### src/rtl/ppm_rx_pkg.sv
// Shared types and default constants for the PPM receive sequencer.
package ppm_rx_pkg;

   localparam int PPM_SLOTS_DEF        = 4;
   localparam int PPM_PREAMBLE_VAL_DEF = 0;

   typedef enum logic [2:0] {
      ST_IDLE = 3'd0,
      ST_ARM  = 3'd1,
      ST_SYNC = 3'd2,
      ST_DATA = 3'd3,
      ST_DONE = 3'd4,
      ST_ERR  = 3'd5
   } state_e;

   typedef enum logic [2:0] {
      ERR_NONE      = 3'd0,
      ERR_ERASURE   = 3'd1,
      ERR_COLLISION = 3'd2,
      ERR_PREAMBLE  = 3'd3,
      ERR_OVERFLOW  = 3'd4,
      ERR_TIMEOUT   = 3'd5
   } err_e;

endpackage

### src/rtl/ppm_rx_sequencer_slot_decoder.sv
// Per-symbol PPM slot decoder: counts slots, records the high slot and
// flags erasure (no pulse) or collision (two or more pulses) on the last slot.
module ppm_slot_decoder
   import ppm_rx_pkg::*;
#(
   parameter int SLOTS = PPM_SLOTS_DEF,
   localparam int SW = $clog2(SLOTS)
) (
   input  logic          clk,
   input  logic          reset_n,
   input  logic          tick,
   input  logic          data,
   input  logic          clr,
   output logic          sym_done,
   output logic [SW-1:0] sym_idx,
   output logic          zero_err,
   output logic          multi_err
);

   logic [SW-1:0] slot_cnt_q, slot_cnt_d;
   logic [SW-1:0] idx_q, idx_d, idx_upd;
   logic [1:0]    pulse_cnt_q, pulse_cnt_d, pulse_upd;

   always_comb begin
      idx_upd   = idx_q;
      pulse_upd = pulse_cnt_q;
      if (tick && data) begin
         idx_upd = slot_cnt_q;
         if (pulse_cnt_q != 2'd2) pulse_upd = pulse_cnt_q + 2'd1;
      end
      sym_done  = tick && (slot_cnt_q == SW'(SLOTS - 1));
      sym_idx   = idx_upd;
      zero_err  = (pulse_upd == 2'd0);
      multi_err = (pulse_upd == 2'd2);

      // Both an external clear and a completed symbol start the next symbol fresh.
      slot_cnt_d  = slot_cnt_q;
      idx_d       = idx_upd;
      pulse_cnt_d = pulse_upd;
      if (clr || sym_done) begin
         slot_cnt_d  = '0;
         idx_d       = '0;
         pulse_cnt_d = 2'd0;
      end else if (tick) begin
         slot_cnt_d = slot_cnt_q + 1'b1;
      end
   end

   always_ff @(posedge clk or negedge reset_n) begin
      if (!reset_n) begin
         slot_cnt_q  <= '0;
         idx_q       <= '0;
         pulse_cnt_q <= 2'd0;
      end else begin
         slot_cnt_q  <= slot_cnt_d;
         idx_q       <= idx_d;
         pulse_cnt_q <= pulse_cnt_d;
      end
   end

endmodule

### src/rtl/ppm_rx_sequencer.sv
// Frame-level PPM receive controller: arm, preamble check, symbol stream, rearm.
// Optional watchdog on slot_tick gaps enabled by defining PPM_RX_SEQ_WATCHDOG_EN.
module ppm_rx_sequencer
   import ppm_rx_pkg::*;
#(
   parameter int SLOTS          = PPM_SLOTS_DEF,
   parameter int PREAMBLE_SYMS  = 2,
   parameter int PREAMBLE_VAL   = PPM_PREAMBLE_VAL_DEF,
   parameter int SYMS_PER_FRAME = 16,
   parameter int TIMEOUT_CYC    = 1024,
   localparam int SW = $clog2(SLOTS)
) (
   input  logic          clk,
   input  logic          reset_n,
   input  logic          enable,
   input  logic          slot_tick,
   input  logic          slot_data,
   input  logic          sym_ready,
   output logic [SW-1:0] sym_data,
   output logic          sym_valid,
   output logic          rec_rearm,
   output logic          frame_start,
   output logic          frame_done,
   output logic [2:0]    err_code,
   output logic          busy
);

   localparam int PW = (PREAMBLE_SYMS > 1) ? $clog2(PREAMBLE_SYMS) : 1;
   localparam int DW = (SYMS_PER_FRAME > 1) ? $clog2(SYMS_PER_FRAME) : 1;
   localparam logic [SW-1:0] PRE_SYM = SW'(PREAMBLE_VAL);

   if ((SLOTS < 2) || ((SLOTS & (SLOTS - 1)) != 0) || (TIMEOUT_CYC < 2)) begin : g_bad_cfg
      $error("ppm_rx_sequencer: SLOTS must be a power of two >= 2 and TIMEOUT_CYC >= 2");
   end

   state_e        state_q, state_d;
   err_e          err_code_q, err_code_d, fail_code;
   logic [SW-1:0] sym_data_q, sym_data_d;
   logic          sym_valid_q, sym_valid_d;
   logic          rec_rearm_q, rec_rearm_d;
   logic          frame_start_q, frame_start_d;
   logic          frame_done_q, frame_done_d;
   logic [PW-1:0] pre_cnt_q, pre_cnt_d;
   logic [DW-1:0] dat_cnt_q, dat_cnt_d;
   logic          dec_tick, dec_clr, dec_done, dec_zero, dec_multi, fail, wd_timeout;
   logic [SW-1:0] dec_idx;

   ppm_slot_decoder #(.SLOTS(SLOTS)) u_dec (
      .clk      (clk),
      .reset_n  (reset_n),
      .tick     (dec_tick),
      .data     (slot_data),
      .clr      (dec_clr),
      .sym_done (dec_done),
      .sym_idx  (dec_idx),
      .zero_err (dec_zero),
      .multi_err(dec_multi)
   );

`ifdef PPM_RX_SEQ_WATCHDOG_EN
   localparam int TW = $clog2(TIMEOUT_CYC);
   logic [TW-1:0] wd_cnt_q, wd_cnt_d;

   always_comb begin
      wd_cnt_d   = '0;
      wd_timeout = 1'b0;
      if (((state_q == ST_SYNC) || (state_q == ST_DATA)) && !slot_tick) begin
         if (wd_cnt_q == TW'(TIMEOUT_CYC - 1)) wd_timeout = 1'b1;
         else wd_cnt_d = wd_cnt_q + 1'b1;
      end
   end

   always_ff @(posedge clk or negedge reset_n) begin
      if (!reset_n) wd_cnt_q <= '0;
      else          wd_cnt_q <= wd_cnt_d;
   end
`else
   assign wd_timeout = 1'b0;
`endif

   always_comb begin
      state_d       = state_q;
      err_code_d    = err_code_q;
      sym_data_d    = sym_data_q;
      sym_valid_d   = sym_valid_q;
      rec_rearm_d   = 1'b0;
      frame_start_d = 1'b0;
      frame_done_d  = 1'b0;
      pre_cnt_d     = pre_cnt_q;
      dat_cnt_d     = dat_cnt_q;
      dec_tick      = 1'b0;
      dec_clr       = 1'b1;
      fail          = 1'b0;
      fail_code     = ERR_NONE;

      if (sym_valid_q && sym_ready) sym_valid_d = 1'b0;

      if (!enable) begin
         if (state_q != ST_IDLE) begin
            state_d      = ST_IDLE;
            rec_rearm_d  = 1'b1;
            sym_valid_d  = 1'b0;
            frame_done_d = (state_q == ST_DONE);
         end
      end else begin
         unique case (state_q)
            ST_IDLE: state_d = ST_ARM;
            ST_ARM: begin
               pre_cnt_d = '0;
               dat_cnt_d = '0;
               // The first high tick is slot 0 of the first preamble symbol.
               if (slot_tick && slot_data) begin
                  dec_tick = 1'b1;
                  dec_clr  = 1'b0;
                  state_d  = ST_SYNC;
               end
            end
            ST_SYNC, ST_DATA: begin
               dec_tick = slot_tick;
               dec_clr  = 1'b0;
               if (wd_timeout) begin
                  fail = 1'b1; fail_code = ERR_TIMEOUT;
               end else if (dec_done) begin
                  if (dec_zero) begin
                     fail = 1'b1; fail_code = ERR_ERASURE;
                  end else if (dec_multi) begin
                     fail = 1'b1; fail_code = ERR_COLLISION;
                  end else if (state_q == ST_SYNC) begin
                     if (dec_idx != PRE_SYM) begin
                        fail = 1'b1; fail_code = ERR_PREAMBLE;
                     end else if (pre_cnt_q == PW'(PREAMBLE_SYMS - 1)) begin
                        frame_start_d = 1'b1;
                        err_code_d    = ERR_NONE;
                        state_d       = ST_DATA;
                     end else begin
                        pre_cnt_d = pre_cnt_q + 1'b1;
                     end
                  end else if (sym_valid_q && !sym_ready) begin
                     fail = 1'b1; fail_code = ERR_OVERFLOW;
                  end else begin
                     sym_data_d  = dec_idx;
                     sym_valid_d = 1'b1;
                     if (dat_cnt_q == DW'(SYMS_PER_FRAME - 1)) state_d = ST_DONE;
                     else dat_cnt_d = dat_cnt_q + 1'b1;
                  end
               end
            end
            ST_DONE: begin
               frame_done_d = 1'b1;
               rec_rearm_d  = 1'b1;
               state_d      = ST_ARM;
            end
            ST_ERR: begin
               rec_rearm_d = 1'b1;
               sym_valid_d = 1'b0;
               state_d     = ST_ARM;
            end
            default: state_d = ST_IDLE;
         endcase
      end

      if (fail) begin
         err_code_d = fail_code;
         state_d    = ST_ERR;
      end
   end

   always_ff @(posedge clk or negedge reset_n) begin
      if (!reset_n) begin
         state_q       <= ST_IDLE;
         err_code_q    <= ERR_NONE;
         sym_data_q    <= '0;
         sym_valid_q   <= 1'b0;
         rec_rearm_q   <= 1'b0;
         frame_start_q <= 1'b0;
         frame_done_q  <= 1'b0;
         pre_cnt_q     <= '0;
         dat_cnt_q     <= '0;
      end else begin
         state_q       <= state_d;
         err_code_q    <= err_code_d;
         sym_data_q    <= sym_data_d;
         sym_valid_q   <= sym_valid_d;
         rec_rearm_q   <= rec_rearm_d;
         frame_start_q <= frame_start_d;
         frame_done_q  <= frame_done_d;
         pre_cnt_q     <= pre_cnt_d;
         dat_cnt_q     <= dat_cnt_d;
      end
   end

   assign sym_data    = sym_data_q;
   assign sym_valid   = sym_valid_q;
   assign rec_rearm   = rec_rearm_q;
   assign frame_start = frame_start_q;
   assign frame_done  = frame_done_q;
   assign err_code    = err_code_q;
   assign busy        = (state_q == ST_SYNC) || (state_q == ST_DATA);

endmodule

### config.mk
export PLATFORM = asap7
export DESIGN_NAME = ppm_rx_sequencer
export DESIGN_NICKNAME = d
export VERILOG_FILES = /design/src/rtl/ppm_rx_pkg.sv /design/src/rtl/ppm_rx_sequencer_slot_decoder.sv /design/src/rtl/ppm_rx_sequencer.sv
export SDC_FILE = /design/constraint.sdc
export NUM_CORES = 1
export LEC_CHECK = 0
export BUFFER_PORTS_ARGS = -buffer_cell BUFx4_ASAP7_75t_R
export CORE_MARGIN = 1
export CORE_UTILIZATION = 35
export CORNER = TC
export DETAILED_ROUTE_END_ITERATION = 16
export MAX_ROUTING_LAYER = M5
export SLEW_MARGIN = 40
export SYNTH_ARGS = -nofsm -noshare
export SYNTH_HDL_FRONTEND = slang
export SYNTH_HIERARCHICAL = 1
export SYNTH_MINIMUM_KEEP_SIZE = 0
export SYNTH_SLANG_ARGS = --single-unit
### constraint.sdc
# times in ps, capacitances in fF
create_clock -name clk -period 525 [get_ports clk]
set_input_delay 26.25 -clock clk [delete_from_list [all_inputs] [get_ports clk]]
set_output_delay 26.25 -clock clk [all_outputs]
set_load 3 [all_outputs]
### asap7_excerpts/config.mk
# Some lines of asap7/config.mk
# The design's config.mk overrides what is set with ?=.
export DONT_USE_CELLS          = *x1p*_ASAP7* *xp*_ASAP7*
export DONT_USE_CELLS          += SDF* ICG*
export IO_PLACER_H             ?= M4
export IO_PLACER_V             ?= M5
export PLACE_DENSITY ?= 0.60
export MIN_ROUTING_LAYER       ?= M2
export MIN_CLK_ROUTING_LAYER   ?= M4
export MAX_ROUTING_LAYER       ?= M7
### asap7_excerpts/tech.lef
# Some lines of asap7/lef/asap7_tech_1x_201209.lef
LAYER M1
  TYPE ROUTING ;
  DIRECTION VERTICAL ;
  PITCH 0.036 ;
  WIDTH 0.018 ;
END M1
LAYER M2
  TYPE ROUTING ;
  DIRECTION HORIZONTAL ;
  WIDTH 0.018 ;
  PITCH 0.045 0.036 ;
END M2
LAYER M3
  TYPE ROUTING ;
  DIRECTION VERTICAL ;
  PITCH 0.036 ;
  WIDTH 0.018 ;
END M3
LAYER M4
  TYPE ROUTING ;
  DIRECTION HORIZONTAL ;
  PITCH 0.048 ;
  WIDTH 0.024 ;
END M4
LAYER M5
  TYPE ROUTING ;
  DIRECTION VERTICAL ;
  PITCH 0.048 ;
  WIDTH 0.024 ;
END M5
LAYER M6
  TYPE ROUTING ;
  DIRECTION HORIZONTAL ;
  PITCH 0.064 ;
  WIDTH 0.032 ;
END M6
LAYER M7
  TYPE ROUTING ;
  DIRECTION VERTICAL ;
  PITCH 0.064 ;
  WIDTH 0.032 ;
  TYPE ROUTING ;
  DIRECTION VERTICAL ;
END M7
# Some lines of asap7/lef/asap7sc7p5t_28_R_1x_220121a.lef
SITE asap7sc7p5t
  CLASS CORE ;
  SIZE 0.054 BY 0.270 ;
END asap7sc7p5t
### asap7_excerpts/setRC.tcl
# Some lines of asap7/setRC.tcl
# kohm/um and fF/um, for estimates until the routed wires are extracted.
set_layer_rc -layer M2 -resistance 4.62311E-02 -capacitance 1.84542E-01
set_layer_rc -layer M3 -resistance 3.63251E-02 -capacitance 1.53955E-01
set_layer_rc -layer M4 -resistance 2.03083E-02 -capacitance 1.89434E-01
set_layer_rc -layer M5 -resistance 1.93005E-02 -capacitance 1.71593E-01
set_layer_rc -layer M6 -resistance 1.18619E-02 -capacitance 1.76146E-01
set_layer_rc -layer M7 -resistance 1.25311E-02 -capacitance 1.47030E-01
set_wire_rc -signal -resistance 3.23151E-02 -capacitance 1.73323E-01
set_wire_rc -clock -resistance 5.13971E-02 -capacitance 1.44549E-01
### asap7_excerpts/cells.lib
/* Excerpt of the cell library that the flow read, with its values unchanged. Cells: for some kinds
   of gate, the type with the most instances after synthesis (run 1). Some cells of the worst setup
   path after layout (run 1) are included. Some of that path's arcs have their delay table, with
   only the index points near the path's slews and loads. All files have the units and conditions of
   the first. Everything else is left out. */
/* asap7/lib/NLDM/asap7sc7p5t_AO_RVT_TT_nldm_211120.lib.gz */
library (asap7sc7p5t_AO_RVT_TT_nldm_211120) {
  delay_model : table_lookup;
  capacitive_load_unit (1,ff);
  leakage_power_unit : "1pW";
  time_unit : "1ps";
  voltage_unit : "1V";
  nom_temperature : 25;
  nom_voltage : 0.7;
  operating_conditions (PVT_0P7V_25C) {
    process : 1;
    temperature : 25;
    voltage : 0.7;
  }
  lu_table_template (delay_template_7x7_x1) {
    variable_1 : input_net_transition;
    variable_2 : total_output_net_capacitance;
  }
  cell (AO21x1_ASAP7_75t_R) {
    area : 0.08748;
    leakage_power () {
      value : 121.333;
    }
    pin (Y) {
      direction : output;
      function : "(A1 * A2) + (B)";
      timing () {
        related_pin : "A1";
        timing_sense : positive_unate;
        timing_type : combinational;
        cell_rise (delay_template_7x7_x1) {
          index_1 ("40, 80");
          index_2 ("0.72, 1.44, 2.88");
          values ( \
            "23.2077, 26.5691, 32.6803", \
            "27.6701, 31.1322, 37.3384" \
          );
        }
      }
    }
    pin (A1) {
      direction : input;
      capacitance : 0.556025;
    }
    pin (A2) {
      direction : input;
      capacitance : 0.57002;
    }
    pin (B) {
      direction : input;
      capacitance : 0.570737;
    }
  }
}
/* asap7/lib/NLDM/asap7sc7p5t_INVBUF_RVT_TT_nldm_220122.lib.gz */
library (asap7sc7p5t_INVBUF_RVT_TT_nldm_211120) {
  lu_table_template (delay_template_7x7_x1) {
    variable_1 : input_net_transition;
    variable_2 : total_output_net_capacitance;
  }
  cell (INVx1_ASAP7_75t_R) {
    area : 0.04374;
    leakage_power () {
      value : 51.1588;
    }
    pin (Y) {
      direction : output;
      function : "!A";
      timing () {
        related_pin : "A";
        timing_sense : negative_unate;
        timing_type : combinational;
        cell_rise (delay_template_7x7_x1) {
          index_1 ("40, 80");
          index_2 ("1.44, 2.88, 5.76, 11.52");
          values ( \
            "20.6986, 28.2361, 39.9619, 62.513", \
            "28.1233, 38.7407, 54.3196, 77.9532" \
          );
        }
      }
    }
    pin (A) {
      direction : input;
      capacitance : 0.619928;
    }
  }
}
/* asap7/lib/NLDM/asap7sc7p5t_OA_RVT_TT_nldm_211120.lib.gz */
library (asap7sc7p5t_OA_RVT_TT_nldm_211120) {
  lu_table_template (delay_template_7x7_x1) {
    variable_1 : input_net_transition;
    variable_2 : total_output_net_capacitance;
  }
  cell (OA21x2_ASAP7_75t_R) {
    area : 0.10206;
    leakage_power () {
      value : 177.822;
    }
    pin (Y) {
      direction : output;
      function : "(A1 * B) + (A2 * B)";
    }
    pin (A1) {
      direction : input;
      capacitance : 0.554684;
    }
    pin (A2) {
      direction : input;
      capacitance : 0.584891;
    }
    pin (B) {
      direction : input;
      capacitance : 0.572654;
    }
  }
  cell (OAI21x1_ASAP7_75t_R) {
    area : 0.11664;
    pin (Y) {
      direction : output;
      function : "(!A1 * !A2) + (!B)";
      timing () {
        related_pin : "A2";
        timing_sense : negative_unate;
        timing_type : combinational;
        cell_rise (delay_template_7x7_x1) {
          index_1 ("20, 40");
          index_2 ("0.72, 1.44, 2.88");
          values ( \
            "14.1583, 17.2087, 22.8561", \
            "17.7709, 21.4119, 27.9083" \
          );
        }
      }
    }
    pin (A1) {
      direction : input;
      capacitance : 1.1124;
    }
    pin (A2) {
      direction : input;
      capacitance : 0.952497;
    }
    pin (B) {
      direction : input;
      capacitance : 1.25069;
    }
  }
}
/* asap7/lib/NLDM/asap7sc7p5t_SEQ_RVT_TT_nldm_220123.lib */
library (asap7sc7p5t_SEQ_RVT_TT_nldm_220123) {
  cell (DFFASRHQNx1_ASAP7_75t_R) {
    area : 0.37908;
    leakage_power () {
      value : 288.555;
    }
    pin (QN) {
      direction : output;
      function : "IQN";
    }
    pin (CLK) {
      direction : input;
      capacitance : 0.462899;
    }
    pin (D) {
      direction : input;
      capacitance : 0.561679;
    }
    pin (RESETN) {
      direction : input;
      capacitance : 0.73979;
    }
    pin (SETN) {
      direction : input;
      capacitance : 1.07945;
    }
    ff (IQN,IQNN) {
      clear : "!SETN";
      clocked_on : "CLK";
      next_state : "!D";
      preset : "!RESETN";
    }
  }
}
/* asap7/lib/NLDM/asap7sc7p5t_SIMPLE_RVT_TT_nldm_211120.lib.gz */
library (asap7sc7p5t_SIMPLE_RVT_TT_nldm_211120) {
  lu_table_template (delay_template_7x7_x1) {
    variable_1 : input_net_transition;
    variable_2 : total_output_net_capacitance;
  }
  cell (AND3x1_ASAP7_75t_R) {
    area : 0.08748;
    leakage_power () {
      value : 100.76;
    }
    pin (Y) {
      direction : output;
      function : "(A * B * C)";
    }
    pin (A) {
      direction : input;
      capacitance : 0.589755;
    }
    pin (B) {
      direction : input;
      capacitance : 0.553015;
    }
    pin (C) {
      direction : input;
      capacitance : 0.55229;
    }
  }
  cell (AND4x1_ASAP7_75t_R) {
    area : 0.10206;
    pin (Y) {
      direction : output;
      function : "(A * B * C * D)";
      timing () {
        related_pin : "B";
        timing_sense : positive_unate;
        timing_type : combinational;
        cell_rise (delay_template_7x7_x1) {
          index_1 ("20, 40, 80");
          index_2 ("0.72, 1.44");
          values ( \
            "31.2459, 35.3909", \
            "35.6354, 39.8292", \
            "42.0412, 46.3338" \
          );
        }
      }
    }
    pin (A) {
      direction : input;
      capacitance : 0.59462;
    }
    pin (B) {
      direction : input;
      capacitance : 0.552521;
    }
    pin (C) {
      direction : input;
      capacitance : 0.549304;
    }
    pin (D) {
      direction : input;
      capacitance : 0.567779;
    }
  }
  cell (NAND2x2_ASAP7_75t_R) {
    area : 0.1458;
    pin (Y) {
      direction : output;
      function : "(!A) + (!B)";
      timing () {
        related_pin : "A";
        timing_sense : negative_unate;
        timing_type : combinational;
        cell_fall (delay_template_7x7_x1) {
          index_1 ("40, 80, 160");
          index_2 ("2.88, 5.76");
          values ( \
            "16.1821, 21.4643", \
            "20.2998, 27.0578", \
            "24.8894, 34.2498" \
          );
        }
      }
    }
    pin (A) {
      direction : input;
      capacitance : 1.92205;
    }
    pin (B) {
      direction : input;
      capacitance : 2.03952;
    }
  }
  cell (NOR2x1_ASAP7_75t_R) {
    area : 0.08748;
    pin (Y) {
      direction : output;
      function : "(!A * !B)";
      timing () {
        related_pin : "B";
        timing_sense : negative_unate;
        timing_type : combinational;
        cell_rise (delay_template_7x7_x1) {
          index_1 ("20, 40, 80");
          index_2 ("2.88, 5.76, 11.52");
          values ( \
            "21.623, 32.8967, 55.2697", \
            "27.8606, 39.4473, 61.8779", \
            "36.3008, 51.8688, 75.5422" \
          );
        }
      }
    }
    pin (A) {
      direction : input;
      capacitance : 1.00136;
    }
    pin (B) {
      direction : input;
      capacitance : 1.01718;
    }
  }
}
# Cells and area after synthesis (run 1), for the excerpt's cell types
# synth_cells_by_type
lib_cell	n	area_um2
DFFASRHQNx1	23	8.719
INVx1	19	0.831
AO21x1	17	1.487
AND3x1	12	1.050
OA21x2	10	1.021
OAI21x1	8	0.933
NOR2x1	7	0.612
AND4x1	4	0.408
NAND2x2	2	0.292
other types (26)	55	6.109
total	157	21.462

# Worst setup path after layout (run 1), arc by arc
# Extracted parasitics: loads include the wires, and delays are computed at the effective capacitance, not at the whole load.
# layout_path_start
kind	flip-flop to flip-flop
launch_clk_at_ps	50.6
# layout_arcs
lib_cell	arc	edges	wire_delay_in_ps	input_transition_ps	load_fF	cell_delay_ps
DFFASRHQNx1	CLK -> QN	rise -> fall	0.0	43.7	5.31	89.7
INVx1	A -> Y	fall -> rise	0.8	56.1	5.04	42.1
AO21x1	A1 -> Y	rise -> rise	0.5	56.9	0.60	24.5
AND4x2	D -> Y	rise -> rise	0.0	10.8	7.37	52.6
NAND2x2	A -> Y	rise -> fall	0.8	44.0	5.21	20.7
AND3x1	C -> Y	fall -> fall	0.7	25.1	0.68	21.7
AO21x1	B -> Y	fall -> fall	0.1	9.1	2.95	30.3
NOR2x1	B -> Y	fall -> rise	0.2	25.1	4.03	27.5
AND4x1	B -> Y	rise -> rise	0.5	42.0	1.07	38.0
OAI21x1	A2 -> Y	rise -> fall	0.1	18.1	3.23	18.3
OR2x2	B -> Y	fall -> fall	0.1	27.6	4.58	36.1
OAI21x1	A2 -> Y	fall -> rise	0.6	23.1	0.66	14.4
OA21x2	B -> Y	rise -> rise	0.1	24.1	0.59	23.9
# layout_path_end
t_arrival_ps	494.9
t_required_ps	565.9
setup_slack_ps	71.0

==> results.txt, run 1 <==
CP arrival = 495 ps
CP max FO = 7
count leader, synth = DFFASRHQNx1
Tot Pwr = 0.000151 W
dpl cells = 246
worst-skew pair later-pin latency = 51 ps
combinational power share = 42.8%
slowest stage cell on the critical path = DFFASRHQNx1
Post-Layout Cell Count = 252
Sinks on Clock Net = 23
Period minus WS final = 454 ps
DIE AREA = 96.6 um^2
cell accounting for the most synthesized area = DFFASRHQNx1
Crit path max-delay family = simple AND/OR/NAND/NOR gates
P_int = 0.0000895 W
Slew Limit Fails = 0
final hold viol count = 0
DPL Wire Length = 299 um
Core ar. = 58.8 um^2
Req. time, crit path = 566 ps
RD Place Congestion = 0.581
clk_skew = 5.20 ps
TritonCTS Buffers = 3
Avg Cell Area, Syn = 0.137 um^2
# setup viols final = 0
hold path depth = 3
Area Overhead vs Synth = 19.9%
starting density of the core = 36.5%
Die X = 9.83 um
ranking of synthesized cells by area = DFFASRHQNx1 (41%), AO21x1 (6.9%), AND3x1 (4.9%)
sw frac = 40.8%
Sequential Power Share = 36.7%
H-tree depth = 1
first-pass GRT wire length = 644 um
status = complete, no violations
via/cell ratio = 5.96
worst setup path category = register to register
I/O pin count = 16
Layout Utilization = 43.8%
share of layout cells above drive strength 1 = 30.6%
Pleak = 19.7 nW
top cell type's share of synthesized area = 40.6%
Rows = 28
n_diodes = 0
Commonest cells post-synth = DFFASRHQNx1 (23), INVx1 (19), AO21x1 (17)
Post-layout nets = 203
via count = 1501
vias in the first global route = 1337
measured slew at the worst slew-check pin = 102 ps
Iter 0 DRT Violations = 40
Clock transition at path regs = 44 ps
CP startpoint = state_q[0]
Worst R2R Start = state_q[0]
Post-Route Setup TNS = 0 ps
FF-to-FF path depth = 12
sequential share of the synthesized area = 40.6%
CTS tree = done
asr flop ratio synth = 100%
# fillers = 336
Post-Syn Area = 21.5 um^2
Port Buffer Count = 15
f_max = 2200 MHz
CP Capture Type = register
die span in y = 9.83 um
Yosys cell types = 35
Hold/Removal Path Class = input port to register
CTS max path bufs = 2
Max transition margin = 68.1%
Max Cap Viol = 0
crit-path max cell delay = 90 ps
Mapped Cells = 157
antenna-violating nets left = 0
GRT Residual Overflow = 0
Crit path depth = 12
VDD IR max = 0.00159 V
Clock power frac = 20.6%
Hold Path Origin = enable
WL final = 393 um
Pre-Repair DR Iteration Count = 2
Post-CTS Setup Bufs = 0
cell chain of the critical path = INVx1 > AO21x1 > AND4x2 > NAND2x2 > AND3x1 > AO21x1 > NOR2x1 > AND4x1 > OAI21x1 > OR2x2 > OAI21x1 > OA21x2
PD cells = 5880 nW/um^2
pin count of the biggest net entering global routing = 24
post-synthesis sequential element count = 23
Setup crit start kind = register
global-route usage over all layers = 6.54%
Buf/Inv on CP = 1
Final period util = 86.5%
Ys Warns = 33
RSZ-0062 raised after global routing = no
ys flop type = DFFASRHQNx1
Psw = 0.0000617 W
DRC Markers = 0
DR WL/cell = 1.56 um
CTS Root Cell = BUFx2
[layout make-up]
cell class | instances | area (um^2) | share of cell area (%)
multi-input cells | 106 | 11.1 | 43.3
well taps | 56 | 1.63 | 6.35
inverters | 22 | 1.05 | 4.08
clock buffers | 4 | 0.423 | 1.64
repair buffers | 18 | 1.76 | 6.86
tie cells | 23 | 1.01 | 3.91
flip-flops and latches | 23 | 8.72 | 33.9
[metrics by stage]
step | area, um^2 | hold slack (ps) | setup WS, ps
global route | 25.7 | 8.53 | 58.9
global placement | 25.2 | 38.8 | 80.6
CTS | 25.7 | 9.02 | 73.1
detailed placement | 25.2 | 39.1 | 76.8
finish | 25.7 | 8.79 | 71.0
floorplan | 22.4 | 5.09 | 106
[cell families after synthesis]
| family | share of synthesized area [%] |
|---|---|
| AOI/OAI and AO/OA | 22.8 |
| buffers and inverters | 7.07 |
| and+or+nand+nor | 27.6 |
| other | 0.408 |
| DFF | 40.6 |
| xor gates and xnor gates | 1.49 |
[sequential cells by signal (all words and copies together), names as in the netlist]
name               flops
sym_data               2
err_code               3
dat_cnt_q              4
frame_done             1
pre_cnt_q              1
rec_rearm              1
u_dec/pulse_cnt_q      2
state_q                3
sym_valid              1
frame_start            1
u_dec/idx_q            2
u_dec/slot_cnt_q       2
[final timing paths]
check / endpoint / slack, ps
min: rec_rearm / 9
max: dat_cnt_q[1] / 71
max reg2reg: dat_cnt_q[1] / 71
min reg2reg: pre_cnt_q / 60
max in group asynchronous: u_dec/idx_q[0] / 477
min in group asynchronous: dat_cnt_q[1] / 19
[cells in the final DEF (no fill, tap or decap), drive strengths merged, types with 6 or more instances in the layout]
cell and instances:
AND3 12, BUF 22, AND2 8, OAI21 8
AO21 20, INV 22, OA21 10, NOR2 7
TIEHI 23, DFFASRHQN 23, NAND2 9, OR3 6
AND4 8
[layer usage]
| layer | wire length, um | global-route usage, % | up-vias |
|---|---|---|---|
| M5 | 4 | 1.08 | 0 |
| M6 | 0 | - | 0 |
| M1 | - | - | 591 |
| M7 | 0 | - | - |
| M4 | 16 | 0.874 | 7 |
| M3 | 186 | 9.16 | 56 |
| M2 | 185 | 13.4 | 847 |
[power groups by stage]
stage | Combinational, W | Clock (W) | Sequential [W]
global route | 0.0000677 | 0.0000326 | 0.0000564
finish | 0.0000647 | 0.0000311 | 0.0000554
global placement | 0.0000646 | 0 | 0.0000568
floorplan | 0.0000606 | 0 | 0.0000524
detailed placement | 0.0000642 | 0 | 0.0000570
CTS | 0.0000648 | 0.0000310 | 0.0000556
[repair_timing]
item | 4_1_cts | 5_1_grt
resized for setup | 0 | 0
hold endpoints to repair | 23 | 0
hold buffers | 2 | 0
[worst register-to-register path, stage delays in order, from the launching register on]
cell,delay [ps]
DFFASRHQNx1,90
INVx1,43
AO21x1,25
AND4x2,53
NAND2x2,22
AND3x1,22
AO21x1,30
NOR2x1,28
AND4x1,38
OAI21x1,18
OR2x2,36
OAI21x1,15
OA21x2,24
(Power assumes the default switching activity.)
==> run 2, diff against run 1 <==
==> constraint.sdc (replaced) <==
# times in ps, capacitances in fF
create_clock -name clk -period 420 [get_ports clk]
set_input_delay 21 -clock clk [delete_from_list [all_inputs] [get_ports clk]]
set_output_delay 21 -clock clk [all_outputs]
set_load 3 [all_outputs]
==> results.txt, run 2 (synthesis gave the netlist of run 1 again) <==
clk_skew = 4.65 ps
Pleak = 20.3 nW
GRT M2 Usage = 12.2%
# setup viols final = 0
TritonCTS Buffers = 3
M3 GRT Util = 9.48%
Worst R2R Start = state_q[1]
wire length on M4 = 11 um
f_max = 2480 MHz
setup ws final = 16.5 ps
status = complete, no violations
VDD IR max = 0.00197 V
RSZ-0062 raised after global routing = no
Final period util = 96.1%
Max Cap Viol = 0
starting density of the core = 36.5%
routed wl M3 = 183 um
commonest non-fill, non-tap cells in the layout = DFFASRHQNx1 (23), TIEHIx1 (23), INVx1 (19), AO21x1 (17), BUFx4 (15)
DIE AREA = 96.6 um^2
wl on M2 = 174 um
Rows = 28
post_cts resized = 0
Sinks on Clock Net = 23
Iter 0 DRT Violations = 10
max reg flops = 4
Setup crit start kind = register
global-route usage over all layers = 6.40%
Max transition margin = 68.0%
Hold Path Origin = sym_ready
# fillers = 337
Pre-Repair DR Iteration Count = 2
CP arrival = 443 ps
share of layout cells above drive strength 1 = 32.0%
DR WL/cell = 1.47 um
cell chain of the critical path = INVx4 > AO21x1 > AND4x2 > NAND2x2 > AND3x1 > AO21x1 > NOR2x1 > AND4x1 > OAI21x1 > OR2x2 > OAI21x1 > OA21x2
Storage cell area = 8.72 um^2
reg-to-reg endpoint = dat_cnt_q[1]
FF-to-FF path depth = 12
DRC Markers = 0
CP Capture Type = register
antenna-violating nets left = 0
CTS max path bufs = 2
Area Overhead vs Synth = 21.5%
Period minus WS final = 404 ps
WL final = 377 um
Hold Path Sink = sym_valid
H-tree depth = 1
RD Place Congestion = 0.556
CP max FO = 7
Die X = 9.83 um
pre-CTS WS = 19.8 ps
crit-path max cell delay = 79 ps
I/O pin count = 16
slowest stage cell on the critical path = DFFASRHQNx1
flop-to-flop setup slack = 16 ps
n_diodes = 0
worst-skew pair later-pin latency = 50 ps
Post-Route Setup TNS = 0 ps
first-pass GRT wire length = 615 um
hold path depth = 3
most used routing layer = M2
PD cells = 7400 nW/um^2
vias in the first global route = 1328
CTS tree = done
DPL Wire Length = 301 um
worst setup path category = register to register
Slew Limit Fails = 0
die span in y = 9.83 um
GRT Residual Overflow = 0
pin count of the biggest net entering global routing = 24
grt M4 use = 1.04%
area of the multi-input gates = 11.1 um^2
via count = 1470
measured slew at the worst slew-check pin = 102 ps
Post-layout nets = 207
largest reg by FF count = dat_cnt_q
via/cell ratio = 5.74
Port Buffer Count = 15
final hold viol count = 0
CTS Root Cell = BUFx2
Clock transition at path regs = 42 ps
Core ar. = 58.8 um^2
Hold/Removal Path Class = input port to register
Req. time, crit path = 459 ps
==> run 2: routing by layer <==
| metal | share of wire, % | up-vias |
|---|---|---|
| M1 | - | 599 |
| M2 | 46 | 824 |
| M3 | 49 | 37 |
| M4 | 2.9 | 10 |
| M5 | 1.9 | 0 |
| M6 | 0 | 0 |
| M7 | 0 | - |
==> run 2: layout make-up <==
cell class / instances / share of cell area, %
Tie cell: 23 / 3.86
Timing Repair Buffer: 22 / 8.11
Tap cell: 56 / 6.26
Multi-Input combinational cell: 106 / 42.7
Clock buffer: 4 / 1.62
Inverter: 22 / 4.02
Sequential cell: 23 / 33.4
==> run 2: how the worst max path moves through the flow <==
stage	from	end	slack, ps	depth (start not counted)
after floorplan	state_q[0]	dat_cnt_q[3]	0.5	12
after global placement	state_q[1]	dat_cnt_q[0]	26	12
after detailed placement	state_q[1]	dat_cnt_q[1]	20	12
after CTS	state_q[1]	dat_cnt_q[1]	16	12
after global routing	state_q[1]	dat_cnt_q[1]	1	12
final	state_q[1]	dat_cnt_q[1]	16	12
==> run 2: critical path: cells and delay by family (launching register included) <==
family / cells / cell delay (ps)
compound gates: 5 / 103
buf+inv: 1 / 12
flops: 1 / 79
simple gates: 6 / 196
==> run 2: where the power goes <==
group	total (W)	switching (W)	internal (W)
clock network	0.0000379	0.0000206	0.0000174
registers	0.0000664	0.0000107	0.0000557
logic	0.0000887	0.0000456	0.0000431
==> run 2: through the flow <==
step / cells / total power [W] / hold slack (ps) / util (%) / cell area, um^2
2_1_floorplan: 178 / 0.000141 / -0.163 / - / 22.4
3_3_place_gp: 250 / 0.000157 / 33.8 / 43.4 / 25.5
3_5_place_dp: 250 / 0.000157 / 33.5 / 43.4 / 25.5
4_1_cts: 256 / 0.000194 / 4.51 / 44.4 / 26.1
5_1_grt: 256 / 0.000202 / 3.18 / 44.4 / 26.1
6_report: 256 / 0.000193 / 5.81 / 44.4 / 26.1
==> run 2: repair_timing <==
item | CTS | global route
setup buffers | 0 | 0
endpoints found under the hold margin | 23 | 0
hold buffers | 2 | 0
==> run 3, diff against run 2 <==
--- a/config.mk
+++ b/config.mk
@@ -7,10 +7,11 @@
 export LEC_CHECK = 0
 export BUFFER_PORTS_ARGS = -buffer_cell BUFx4_ASAP7_75t_R
 export CORE_MARGIN = 1
-export CORE_UTILIZATION = 35
+export CORE_UTILIZATION = 50
 export CORNER = TC
 export DETAILED_ROUTE_END_ITERATION = 16
 export MAX_ROUTING_LAYER = M5
+export PLACE_DENSITY = 0.79
 export SLEW_MARGIN = 40
 export SYNTH_ARGS = -nofsm -noshare
 export SYNTH_HDL_FRONTEND = slang
==> results.txt, run 3 (synthesis gave the netlist of run 1 again) <==
status = complete, no violations
dpl cells = 240
RD Place Congestion = 0.556
via/cell ratio = 6.16
cell area after placement = 25.2 um^2
worst setup path category = register to register
clk_skew = 4.22 ps
Die X = 8.55 um
worst-skew pair later-pin latency = 48 ps
FF-to-FF path depth = 12
pin count of the biggest net entering global routing = 24
VDD IR max = 0.00219 V
Worst R2R Start = state_q[1]
f_max = 2450 MHz
PD cells = 7460 nW/um^2
DRC Markers = 0
routed wl M3 = 191 um
Hold Path Origin = enable
Final period util = 97.0%
Rows = 23
CTS tree = done
RSZ-0062 raised after global routing = no
I/O pin count = 16
DPL Wire Length = 295 um
CP Capture Type = register
CP startpoint = state_q[1]
largest reg by FF count = dat_cnt_q
Post-Layout Cell Count = 246
Post-Route Setup TNS = 0 ps
Post-CTS Setup Bufs = 0
Area Overhead vs Synth = 20.2%
n_diodes = 0
Slew Limit Fails = 0
hold path depth = 3
global-route usage over all layers = 8.33%
Clock transition at path regs = 38 ps
antenna-violating nets left = 0
Port Buffer Count = 15
crit-path max cell delay = 78 ps
cell chain of the critical path = INVx4 > AO21x1 > AND4x2 > NAND2x2 > AND3x1 > AO21x1 > NOR2x1 > AND4x1 > OAI21x1 > OR2x2 > OAI21x1 > OA21x2
Iter 0 DRT Violations = 7
starting density of the core = 53.3%
max reg flops = 4
DR WL/cell = 1.48 um
share of layout cells above drive strength 1 = 32.0%
CTS max path bufs = 2
DIE AREA = 73.1 um^2
commonest non-fill, non-tap cells in the layout = DFFASRHQNx1 (23), TIEHIx1 (23), INVx1 (19), AO21x1 (17), BUFx4 (15)
vias in the first global route = 1426
CP max FO = 7
post-route cell area = 25.8 um^2
measured slew at the worst slew-check pin = 101 ps
wl on M2 = 138 um
Pre-Repair DR Iteration Count = 2
die span in y = 8.55 um
CP arrival = 441 ps
Post-layout nets = 207
wire length on M4 = 24 um
H-tree depth = 1
Hold/Removal Path Class = input port to register
Core ar. = 40.2 um^2
Layout Utilization = 64.1%
Pleak = 20.3 nW
Max Cap Viol = 0
WL final = 364 um
slowest stage cell on the critical path = DFFASRHQNx1
final hold viol count = 0
# setup viols final = 0
CTS Root Cell = BUFx2
first-pass GRT wire length = 627 um
via count = 1515
Req. time, crit path = 454 ps
GRT Residual Overflow = 0
Max transition margin = 68.6%
Setup crit start kind = register
TritonCTS Buffers = 3
Sinks on Clock Net = 23
Period minus WS final = 407 ps
## run 3: stage by stage
step	hold WS, ps	setup WS (ps)	total power (W)
detailed placement	33.2	22.5	0.000157
floorplan	-0.163	0.546	0.000141
finish	7.31	12.5	0.000192
global placement	33.0	29.0	0.000155
CTS	5.09	14.7	0.000193
global route	6.68	3.38	0.000199
## run 3: power by group
part / internal, W / switching [W] / total, W / leakage (nW)
combinational: 0.0000431 / 0.0000461 / 0.0000892 / 16.3
sequential: 0.0000558 / 0.0000108 / 0.0000665 / 3.49
clock: 0.0000174 / 0.0000192 / 0.0000366 / 0.512
## run 3: final cells by class
type                       count  area, um^2
inverter                      22        1.05
multi-input combinational    106        11.1
fill                         241        14.4
tie                           23        1.01
tap                           46        1.34
sequential                    23        8.72
timing repair buffer          22        2.11
clock buffer                   4       0.423
## run 3: worst paths after layout
kind | end | slack (ps)
min in group asynchronous | state_q[0] | 15
min reg2reg | pre_cnt_q | 59
max reg2reg | dat_cnt_q[1] | 13
min | rec_rearm | 7
max in group asynchronous | frame_done | 375
max | dat_cnt_q[1] | 13
## run 3: critical path, delay by kind of cell (launching register included)
kind,cells,cell delay (ps)
AND/OR/NAND/NOR,6,197
AO/OA/AOI/OAI,5,103
buffers and inverters,1,12
flip-flops,1,78
## run 3: layer usage
layer  vias to the layer above  share of wire (%)  global-route usage, %
M7                           -                  0                      -
M6                           0                  0                      -
M5                           0                2.5                   2.18
M4                          10                6.6                   1.26
M3                          89                 52                   13.6
M2                         817                 38                   13.8
M1                         599                  -                      -
## run 3: repair_timing
action                    4_1_cts  5_1_grt
hold buffers                    2        0
gates resized for setup         0        0
hold endpoints to repair       23        0
